--- src/rtl/jk_bank_sequencer.sv ---
// jk_bank_sequencer
// Command-driven controller for a bank of WIDTH JK flip-flops that share clk.
// A host issues HOLD / CLEAR / LOAD / COUNT over a valid/ready handshake; the
// controller drives per-bit J/K vectors and observes the bank's Q on q_in.
// J/K are combinational from registered state and q_in so the bank reacts on
// the same edge that advances the controller, and they are gated by rst_n so
// the bank holds its contents while the controller is being reset.

module jk_bank_sequencer #(
    parameter int WIDTH = 4,
    parameter int CNT_W = 8
) (
    input  logic             clk,
    input  logic             rst_n,
    input  logic             cmd_valid,
    output logic             cmd_ready,
    input  logic [1:0]       cmd_op,
    input  logic [WIDTH-1:0] cmd_data,
    input  logic [CNT_W-1:0] cmd_steps,
    input  logic             cmd_dir,
    input  logic [WIDTH-1:0] q_in,
    output logic [WIDTH-1:0] j_out,
    output logic [WIDTH-1:0] k_out,
    output logic             busy,
    output logic             done,
    output logic [CNT_W-1:0] steps_left
);

    localparam logic [1:0] OP_HOLD  = 2'b00;
    localparam logic [1:0] OP_CLEAR = 2'b01;
    localparam logic [1:0] OP_LOAD  = 2'b10;
    localparam logic [1:0] OP_COUNT = 2'b11;

    typedef enum logic [1:0] {
        ST_IDLE  = 2'b00,
        ST_EXEC  = 2'b01,
        ST_COUNT = 2'b10
    } state_t;

    state_t           state;
    logic [1:0]       op;
    logic [WIDTH-1:0] data;
    logic             dir;
    logic [WIDTH-1:0] tmask;

    // Toggle mask of a synchronous binary counter built from JK stages:
    // bit i toggles when every lower bit is 1 (counting up) or 0 (counting
    // down). Bit 0 always toggles, which also gives natural wrap-around.
    function automatic logic [WIDTH-1:0] toggle_mask(input logic [WIDTH-1:0] q,
                                                     input logic             up);
        logic [WIDTH-1:0] m;
        logic             carry;
        m     = '0;
        carry = 1'b1;
        for (int i = 0; i < WIDTH; i++) begin
            m[i]  = carry;
            carry = carry & (up ? q[i] : ~q[i]);
        end
        return m;
    endfunction

    assign tmask     = toggle_mask(q_in, dir);
    assign cmd_ready = rst_n && (state == ST_IDLE);
    assign busy      = (state != ST_IDLE);

    // Drive the bank: J/K follow the current state, forced to hold during reset.
    always_comb begin
        j_out = '0;
        k_out = '0;
        if (rst_n) begin
            case (state)
                ST_EXEC: begin
                    if (op == OP_CLEAR) begin
                        j_out = '0;
                        k_out = '1;
                    end else if (op == OP_LOAD) begin
                        j_out = data;
                        k_out = ~data;
                    end
                end
                ST_COUNT: begin
                    j_out = tmask;
                    k_out = tmask;
                end
                default: begin
                    j_out = '0;
                    k_out = '0;
                end
            endcase
        end
    end

    // Command FSM: accept in IDLE, one EXEC cycle for CLEAR/LOAD, N cycles of COUNT.
    always_ff @(posedge clk) begin
        if (!rst_n) begin
            state      <= ST_IDLE;
            done       <= 1'b0;
            steps_left <= '0;
            op         <= OP_HOLD;
            data       <= '0;
            dir        <= 1'b0;
        end else begin
            done <= 1'b0;
            case (state)
                ST_IDLE: begin
                    if (cmd_valid) begin
                        op         <= cmd_op;
                        data       <= cmd_data;
                        dir        <= cmd_dir;
                        steps_left <= cmd_steps;
                        case (cmd_op)
                            OP_HOLD: begin
                                done <= 1'b1;
                            end
                            OP_CLEAR, OP_LOAD: begin
                                state <= ST_EXEC;
                            end
                            OP_COUNT: begin
                                if (cmd_steps == '0) begin
                                    done <= 1'b1;
                                end else begin
                                    state <= ST_COUNT;
                                end
                            end
                            default: begin
                                state <= ST_IDLE;
                            end
                        endcase
                    end
                end
                ST_EXEC: begin
                    state <= ST_IDLE;
                    done  <= 1'b1;
                end
                ST_COUNT: begin
                    steps_left <= steps_left - CNT_W'(1);
                    if (steps_left == CNT_W'(1)) begin
                        state <= ST_IDLE;
                        done  <= 1'b1;
                    end
                end
                default: begin
                    state <= ST_IDLE;
                end
            endcase
        end
    end

endmodule

--- config.mk ---
export PLATFORM = ihp-sg13g2
export DESIGN_NAME = jk_bank_sequencer
export DESIGN_NICKNAME = d
export VERILOG_FILES = /design/src/rtl/jk_bank_sequencer.sv
export SDC_FILE = /design/constraint.sdc
export NUM_CORES = 1
export LEC_CHECK = 0
export CORE_ASPECT_RATIO = 1.75
export CORE_MARGIN = 20
export CORE_UTILIZATION = 25
export DETAILED_ROUTE_END_ITERATION = 10
export DONT_BUFFER_PORTS = 1
export HOLD_SLACK_MARGIN = 0.08
export PLACE_DENSITY = 0.49
export SKIP_CTS_REPAIR_TIMING = 1
export SLEW_MARGIN = 0
export SYNTH_ARGS = -nofsm -noshare
export SYNTH_HDL_FRONTEND = slang
export SYNTH_SLANG_ARGS = --single-unit
--- constraint.sdc ---
create_clock -name clk -period 2.24 [get_ports clk]
set_input_delay 0.112 -clock clk [delete_from_list [all_inputs] [get_ports clk]]
set_output_delay 0.112 -clock clk [all_outputs]
set_load 0.01 [all_outputs]
==> summary.md, run 1 <==
| Metric | Value |
|---|---|
| # clock sinks | `18` |
| Post-synthesis sequential area ratio | `39.3%` |
| Antenna violations before repair | `0` |
| Clock slew at reported path FFs | `~40 ps` |
| Syn Inst Count | `154` |
| Post-synth cell types | `31` |
| Worst-margin pin slew | `296 ps` |
| Grt total ovfl | `0` |
| WP data arrival | `1250 ps` |
| Vias in the first global route | `1,185` |
| Setup crit start kind | `flip-flop` |
| Number of buffers created by CTS | `5` |
| Syn avg cell area | `14.6 sq um` |
| CTS tree | `done` |
| Die X-Extent | `112 um` |
| Final Skew | `2.82 ps` |
| Area after DPL | `2350 sq um` |
| Slew headroom | `88.2%` |
| Clock H-tree levels | `2` |
| Layout area overhead | `10.3%` |
| Xor/xnor share of the synthesized area | `1.29%` |
| Number of I/O pins | `41` |
| Largest net degree at the start of global routing | `10` |
| Final Max Slew Viols | `0` |
| DIE AREA | `18,500 sq um` |
| WS Path Type | `reg -> out` |
| Share of cells above drive strength 1 | `under 10%` |
| Crit-path cells | `buf_1, nand2b_1, a21oi_1, nand2_1, a21oi_1` |
| Via density | `6.26` |
| Largest family of logic cells by synthesized area | `simple AND/OR/NAND/NOR gates` |
| Final Cell Area | `between 2000 and 2500 sq um` |
| Synth area leaders | `dfrbpq_1 39%, a21oi_1 8.1%, mux2_1 5.7%, nor2_1 5.5%, o21ai_1 4.8%` |
| #FFs+latches synth | `18` |
| Most common cell on crit path | `a21oi_1` |
| DRT Wirelength | `5.46 mm` |
| Simple-gate share of the synthesized area | `31.1%` |
| Filler Cells Inserted | `621` |
| # rows | `32` |
| Clock tree buffer depth | `2` |
| RD Place Congestion | `a little over 0.5` |
| Worst path slowest cell | `dfrbpq_1` |
| Status | `completed` |
| Synthesis warning total | `1` |
| Pwr dens | `311 nW/um^2` |
| Crit path capture type | `output port` |
| First-pass GRT wire length | `around 8.3 mm` |
| Diode count | `0` |
| Tmin final | `1370 ps` |
| Max-cap violations | `0` |
| Largest stage delay on the critical path | `270 ps` |
| Post-DRT Antenna Nets | `0` |
| GRT Overall Usage | `4.33%` |
| Final Setup Violations | `0` |
| Starting density of the core | `26.1%` |
| Synth top area share | `between 30% and 40%` |
| Max Fclk | `0.733 GHz` |
| Chip Height | `between 150 and 200 um` |
| Final nets | `204` |
| Worst skew pair latency | `190 ps` |
| Portion of netlist area occupied by mux cells | `5.65%` |
| WP data required | `2130 ps` |
| Buffers on Ports | `0` |
| Area leader, netlist | `dfrbpq_1` |
| # DRC | `0` |
| WL per Instance | `between 30 and 40 um` |
| Post-route clock period utilization | `between 60% and 70%` |
| Post-Route Setup TNS | `0 ps` |
| Final Hold Viols | `0` |
| Tapcells | `0` |
| Mapped cell area | `2250 sq um` |
| Min-delay worst type | `in -> reg` |
| Clock Tree Root | `buf_4` |
| RSZ-0062 raised after global routing | `false` |
| CORE AREA | `8590 sq um` |
| Crit Path Max Fanout | `8` |
| Compound-gate portion of the synthesized area | `16.8%` |
| Post-DP HPWL | `4.43 mm` |
| Leak | `0.382 uW` |
| Via count | `1,139` |
| Max-fanout violation count | `0` |
| Initial DRC count | `72` |
| VDD IR-drop max | `2.39 mV` |
| DRT Pass-1 Iters | `4` |
## metrics by stage
stage | setup slack (ps) | hold WS (ps) | utilization [%] | cells | total power, uW
after global routing | 695 | 108 | 28.8 | 182 | 810
after floorplan | 1300 | 225 | - | 171 | 584
after detailed placement | 1000 | 207 | 27.3 | 172 | 608
after CTS | 848 | 6.09 | 28.3 | 179 | 774
after global placement | 1010 | 206 | 27.3 | 172 | 608
final | 875 | 111 | 28.8 | 182 | 771
## registers in the layout, summed over array words and instances, names as in the netlist
| register | flops |
|---|---|
| steps_left | 8 |
| op | 2 |
| data | 4 |
| dir | 1 |
| state | 2 |
| done | 1 |
## logic make-up (layout without fill, tap and decap cells)
group | count (synthesis) | after routing
flops | 18 | 18
buf+inv | 15 | 26
simple gates | 73 | 73
xor+xnor | 2 | 2
other cells | 1 | 18
mux | 7 | 7
compound gates | 38 | 38
## final timing paths
path / depth (start not counted) / slack [ps] / end / from
max: 5 / 870 / j_out[3] / state[1]$_SDFFE_PN0P_
min: 2 / 110 / steps_left[4]$_SDFFE_PN0P_ / cmd_valid
max reg2reg: 5 / 1020 / op[0]$_SDFFE_PN0P_ / state[1]$_SDFFE_PN0P_
min reg2reg: 2 / 400 / op[1]$_SDFFE_PN0P_ / op[1]$_SDFFE_PN0P_
## routing by layer
metal,wire length [um],global-route usage [%],part of all wire (%),vias to the layer above
Metal3,2480,6.87,45,14
Metal4,50,0,0.92,0
Metal5,0,0,0,-
Metal2,2930,11.0,54,521
Metal1,-,-,-,604
## synthesized netlist by cell type
| cell | n |
|---|---|
| nand4_1 | 2 |
| or2_2 | 1 |
| buf_2 | 4 |
| nand2_1 | 8 |
| nor4_2 | 2 |
| and4_1 | 1 |
| and3_1 | 2 |
| nand3_1 | 5 |
| buf_1 | 1 |
| or2_1 | 1 |
| or3_1 | 4 |
| nor2b_1 | 1 |
| nor4_1 | 6 |
| or4_1 | 1 |
| xor2_1 | 1 |
| and2_1 | 10 |
| mux2_1 | 7 |
| nand3b_1 | 1 |
| nor3_1 | 6 |
| o21ai_1 | 12 |
| buf_8 | 1 |
| buf_4 | 1 |
| dfrbpq_1 | 18 |
| a221oi_1 | 6 |
| inv_1 | 8 |
| nor2b_2 | 1 |
| nand2b_1 | 4 |
| nor2_1 | 17 |
| a21oi_1 | 20 |
| tiehi | 1 |
| xnor2_1 | 1 |
## area by class of cell
| cell class | instances | area [sq um] | share of cell area (%) |
|---|---|---|---|
| multi-input cells | 120 | 1230 | 49.7 |
| inverters | 8 | 43.5 | 1.76 |
| flip-flops and latches | 18 | 882 | 35.6 |
| repair buffers | 11 | 107 | 4.32 |
| tie cells | 18 | 131 | 5.27 |
| clock buffers | 5 | 72.6 | 2.93 |
| clock inverters | 2 | 10.9 | 0.439 |
## cell usage in the layout (no fill, tap or decap)
master / synthesis / layout
a21oi_1: 20 / 20
a221oi_1: 6 / 6
and2_1: 10 / 10
and3_1: 2 / 2
and4_1: 1 / 1
buf_1: 1 / 8
buf_4: 1 / 5
dfrbpq_1: 18 / 18
dlygate4sd3_1: 0 / 3
inv_1: 8 / 10
mux2_1: 7 / 7
nand2_1: 8 / 8
nand2b_1: 4 / 4
nand3_1: 5 / 5
nand3b_1: 1 / 1
nand4_1: 2 / 2
nor2_1: 17 / 17
nor2b_1: 1 / 1
nor2b_2: 1 / 1
nor3_1: 6 / 6
nor4_1: 6 / 6
nor4_2: 2 / 2
o21ai_1: 12 / 12
or2_1: 1 / 1
or2_2: 1 / 1
or3_1: 4 / 4
or4_1: 1 / 1
tiehi: 1 / 18
xnor2_1: 1 / 1
xor2_1: 1 / 1
## critical path, delay by kind of cell, from the launching register on
family / cells / cell delay, ps
AOI/OAI and AO/OA: 2 / 310
DFF: 1 / 270
and+or+nand+nor: 2 / 290
buffers and inverters: 1 / 190
## power by group
group | switching [uW] | internal (uW) | total [uW]
clock | 79.2 | 84.7 | 164
sequential | 24.9 | 467 | 492
combinational | 64.5 | 50.1 | 115
total | 169 | 602 | 771
No activity file was read; power rests on OpenSTA's default activity.
==> run 2: changes to the inputs <==
--- a/config.mk
+++ b/config.mk
@@ -11,7 +11,7 @@
 export DETAILED_ROUTE_END_ITERATION = 10
 export DONT_BUFFER_PORTS = 1
 export HOLD_SLACK_MARGIN = 0.08
-export PLACE_DENSITY = 0.49
+export PLACE_DENSITY = 0.51
 export SKIP_CTS_REPAIR_TIMING = 1
 export SLEW_MARGIN = 0
 export SYNTH_ARGS = -nofsm -noshare
==> constraint.sdc (replaced) <==
create_clock -name clk -period 1.2 [get_ports clk]
set_input_delay 0.06 -clock clk [delete_from_list [all_inputs] [get_ports clk]]
set_output_delay 0.06 -clock clk [all_outputs]
set_load 0.01 [all_outputs]
==> run 2 against run 1 <==
- register-to-register slack worse by 920 ps
- global-route usage about the same
- flip-flop and latch count unchanged
- cell count up 10%
- non-clock buffer count up 19
- first-iteration DRC count down 31%
- clock-buffer cell count unchanged
- critical path depth up 2
- sequential share of layout area down 3.1 points
- utilization up 2.7 points
- combinational power up 120%
- sequential power up 86%
==> summary.md, run 2 (synthesis gave the netlist of run 1 again) <==
| Metric | Value |
|---|---|
| Post-DP HPWL | `4.57 mm (was 4.43 mm)` |
| RSZ-0062 raised after global routing | `false (unchanged)` |
| Worst skew pair latency | `190 ps (about the same)` |
| Register share of total power | `62.6% (was 63.8%)` |
| Die X-Extent | `112 um (unchanged)` |
| Crit Path Max Fanout | `8 (unchanged)` |
| WL per Instance | `28.4 um (was 30.0 um)` |
| Critical path endpoint | `steps_left[5]$_SDFFE_PN0P_ (was j_out[3])` |
| DIE AREA | `18,500 sq um (unchanged)` |
| Final Max Slew Viols | `0 (unchanged)` |
| Area after DPL | `2400 sq um (was 2350 sq um)` |
| First-pass GRT wire length | `8.06 mm (was 8.32 mm)` |
| GRT Overall Usage | `4.28% (was 4.33%)` |
| Psw | `315 uW (was 169 uW)` |
| RD Place Congestion | `0.539 (was 0.518)` |
| R2R depth | `7 (was 5)` |
| Max FFs per register | `8 (unchanged)` |
| Via count | `1,208 (was 1,139)` |
| Worst path slowest cell | `dfrbpq_1 (unchanged)` |
| Chip Height | `165 um (unchanged)` |
| Final Cell Area | `2710 sq um (was 2480 sq um)` |
| Pwr dens | `539 nW/um^2 (was 311 nW/um^2)` |
| Setup crit start kind | `flip-flop (unchanged)` |
| Clock tree buffer depth | `2 (unchanged)` |
| Via density | `6.01 (was 6.26)` |
| Max-fanout violation count | `0 (unchanged)` |
| Leak | `0.370 uW (was 0.382 uW)` |
| Status | `completed (unchanged)` |
| # rows | `32 (unchanged)` |
| Final Non-Filler Cells | `201 (was 182)` |
| Final Hold Viols | `0 (unchanged)` |
| Final core utilization | `31.6% (was 28.8%)` |
| Pre-CTS setup slack | `135 ps (was 1000 ps)` |
| Worst Slack Setup Final | `99.7 ps (was 875 ps)` |
| Post-DRT Antenna Nets | `0 (unchanged)` |
| # clock sinks | `18 (unchanged)` |
| Crit path capture type | `flip-flop (was output port)` |
| Min-delay worst type | `in -> reg (unchanged)` |
| Clock slew at reported path FFs | `40 ps (about the same)` |
| DRT Pass-1 Iters | `4 (unchanged)` |
| Crit. Startpoint | `state[1]$_SDFFE_PN0P_ (unchanged)` |
| Antenna violations before repair | `0 (unchanged)` |
| Clock Tree Root | `buf_4 (unchanged)` |
| Post-route clock period utilization | `between 90% and 100%` |
| WL Metal3 | `2.48 mm (about the same)` |
| CTS tree | `done (unchanged)` |
| Post-Route Setup TNS | `0 ps (unchanged)` |
| Final Setup Violations | `0 (unchanged)` |
| Most frequent cells in the layout | `19 x a21oi_1, 18 x dfrbpq_1, 18 x tiehi (was 20 x a21oi_1, 18 x dfrbpq_1, 18 x tiehi)` |
| WP data required | `1230 ps (was 2130 ps)` |
| Combinational power share | `17.3% (was 14.9%)` |
| Most flops, register | `steps_left (unchanged)` |
| Starting density of the core | `26.1% (unchanged)` |
| Largest net degree at the start of global routing | `10 (unchanged)` |
| WP data arrival | `1130 ps (was 1250 ps)` |
| Initial DRC count | `50 (was 72)` |
| Largest stage delay on the critical path | `260 ps (was 270 ps)` |
| Metal2 Routed Length | `3.12 mm (was 2.93 mm)` |
| Grt total ovfl | `0 (unchanged)` |
| Crit-path cells | `buf_2, nor2b_2, buf_2, buf_1, o21ai_1, nand2_1, a221oi_1 (was buf_1, nand2b_1, a21oi_1, nand2_1, a21oi_1)` |
| Worst path top cell family by delay | `buffers and inverters (was compound AO/OA/AOI/OAI gates)` |
| Sw Share | `21.5% (was 21.9%)` |
| Placed cells | `179 (was 172)` |
| Tapcells | `0 (unchanged)` |
| DRT Wirelength | `5.71 mm (was 5.46 mm)` |
| Number of buffers created by CTS | `5 (unchanged)` |
| P_int | `1150 uW (was 602 uW)` |
| Final Skew | `2.65 ps (was 2.82 ps)` |
| Max-cap violations | `0 (unchanged)` |
| Share of cells above drive strength 1 | `7.96% (was 4.95%)` |
| Filler Cells Inserted | `613 (was 621)` |
| Clock power frac | `20.1% (was 21.3%)` |
| Tmin final | `1100 ps` |
| Worst-margin pin slew | `279 ps (was 296 ps)` |
| Vias in the first global route | `1,164 (was 1,185)` |
| WS Path Type | `reg -> reg (was reg -> out)` |
| Layout area overhead | `20.8% (was 10.3%)` |
| R2R Setup Slk | `100 ps (was 1020 ps)` |
| FF-to-FF Start | `state[1]$_SDFFE_PN0P_ (unchanged)` |
| Most common cell on crit path | `buf_2 (was a21oi_1)` |
| Buffers on Ports | `0 (unchanged)` |
| Metal4 WL | `117 um (was 50 um)` |
| VDD IR-drop max | `2.38 mV (was 2.39 mV)` |
| Most common cell after layout, fill and taps aside | `a21oi_1 (unchanged)` |
| Clock H-tree levels | `2 (unchanged)` |
| Stages on worst setup path | `7 (was 5)` |
| R2R Path End | `steps_left[5]$_SDFFE_PN0P_ (was op[0]$_SDFFE_PN0P_)` |
| Diode count | `0 (unchanged)` |
| Largest regs | `steps_left (8), data (4) (unchanged)` |
| Number of I/O pins | `41 (unchanged)` |
| Max Fclk | `0.909 GHz` |
| Slew headroom | `88.9% (was 88.2%)` |
| CORE AREA | `8590 sq um (unchanged)` |
| CP bufs+invs | `3 (was 1)` |
| Final nets | `223 (was 204)` |
| # DRC | `0 (unchanged)` |
[run 2: changes by cell type in the layout (fill, tap and decap cells not counted)]
| cell | before | now |
|---|---|---|
| dlygate4sd3_1 | 3 | 11 |
| buf_1 | 8 | 15 |
| buf_2 | 0 | 4 |
| a21oi_1 | 20 | 19 |
| a21oi_2 | 0 | 1 |
| nand2b_1 | 4 | 3 |
| nand2b_2 | 0 | 1 |
| nor3_1 | 6 | 5 |
| nor3_2 | 0 | 1 |
[run 2: final cells by class]
class,count,area (sq um),area share [%]
repair buffers,30,325,12.0
clock buffers,5,72.6,2.67
multi-input cells,120,1250,46.1
clock inverters,2,10.9,0.401
tie cells,18,131,4.81
inverters,8,43.5,1.60
flip-flops and latches,18,882,32.5
[run 2: layer usage]
layer   vias up  global-route usage (%)  share of wire (%)
Metal1      645                       -                  -
Metal2      542                    11.2                 55
Metal3       21                    6.47                 43
Metal5        -                       0                  0
Metal4        0                   0.161                2.0
[run 2: worst min-delay path by stage]
stage	start	endpoint	slack, ps	depth (start not counted)
after global placement	rst_n	data[2]$_SDFFE_PN0P_	150	1
after detailed placement	rst_n	data[2]$_SDFFE_PN0P_	160	1
after floorplan	cmd_steps[0]	steps_left[0]$_SDFFE_PN0P_	170	2
after CTS	rst_n	data[2]$_SDFFE_PN0P_	-40	1
after global routing	cmd_op[0]	state[0]$_SDFFE_PN0P_	80	2
final	cmd_steps[5]	steps_left[5]$_SDFFE_PN0P_	70	2
[run 2: metrics by stage]
stage / hold WS [ps] / power [uW]
4_1_cts: -43.9 / 1450
5_1_grt: 80.8 / 1540
2_1_floorplan: 173 / 1090
3_3_place_gp: 154 / 1150
6_report: 67.3 / 1460
3_5_place_dp: 157 / 1150
[run 2: power groups by stage]
stage,clock network (uW),logic (uW),registers [uW]
finish,294,254,916
global route,337,280,922
CTS,309,224,917
detailed placement,0,222,926
global placement,0,222,926
floorplan,0,179,911
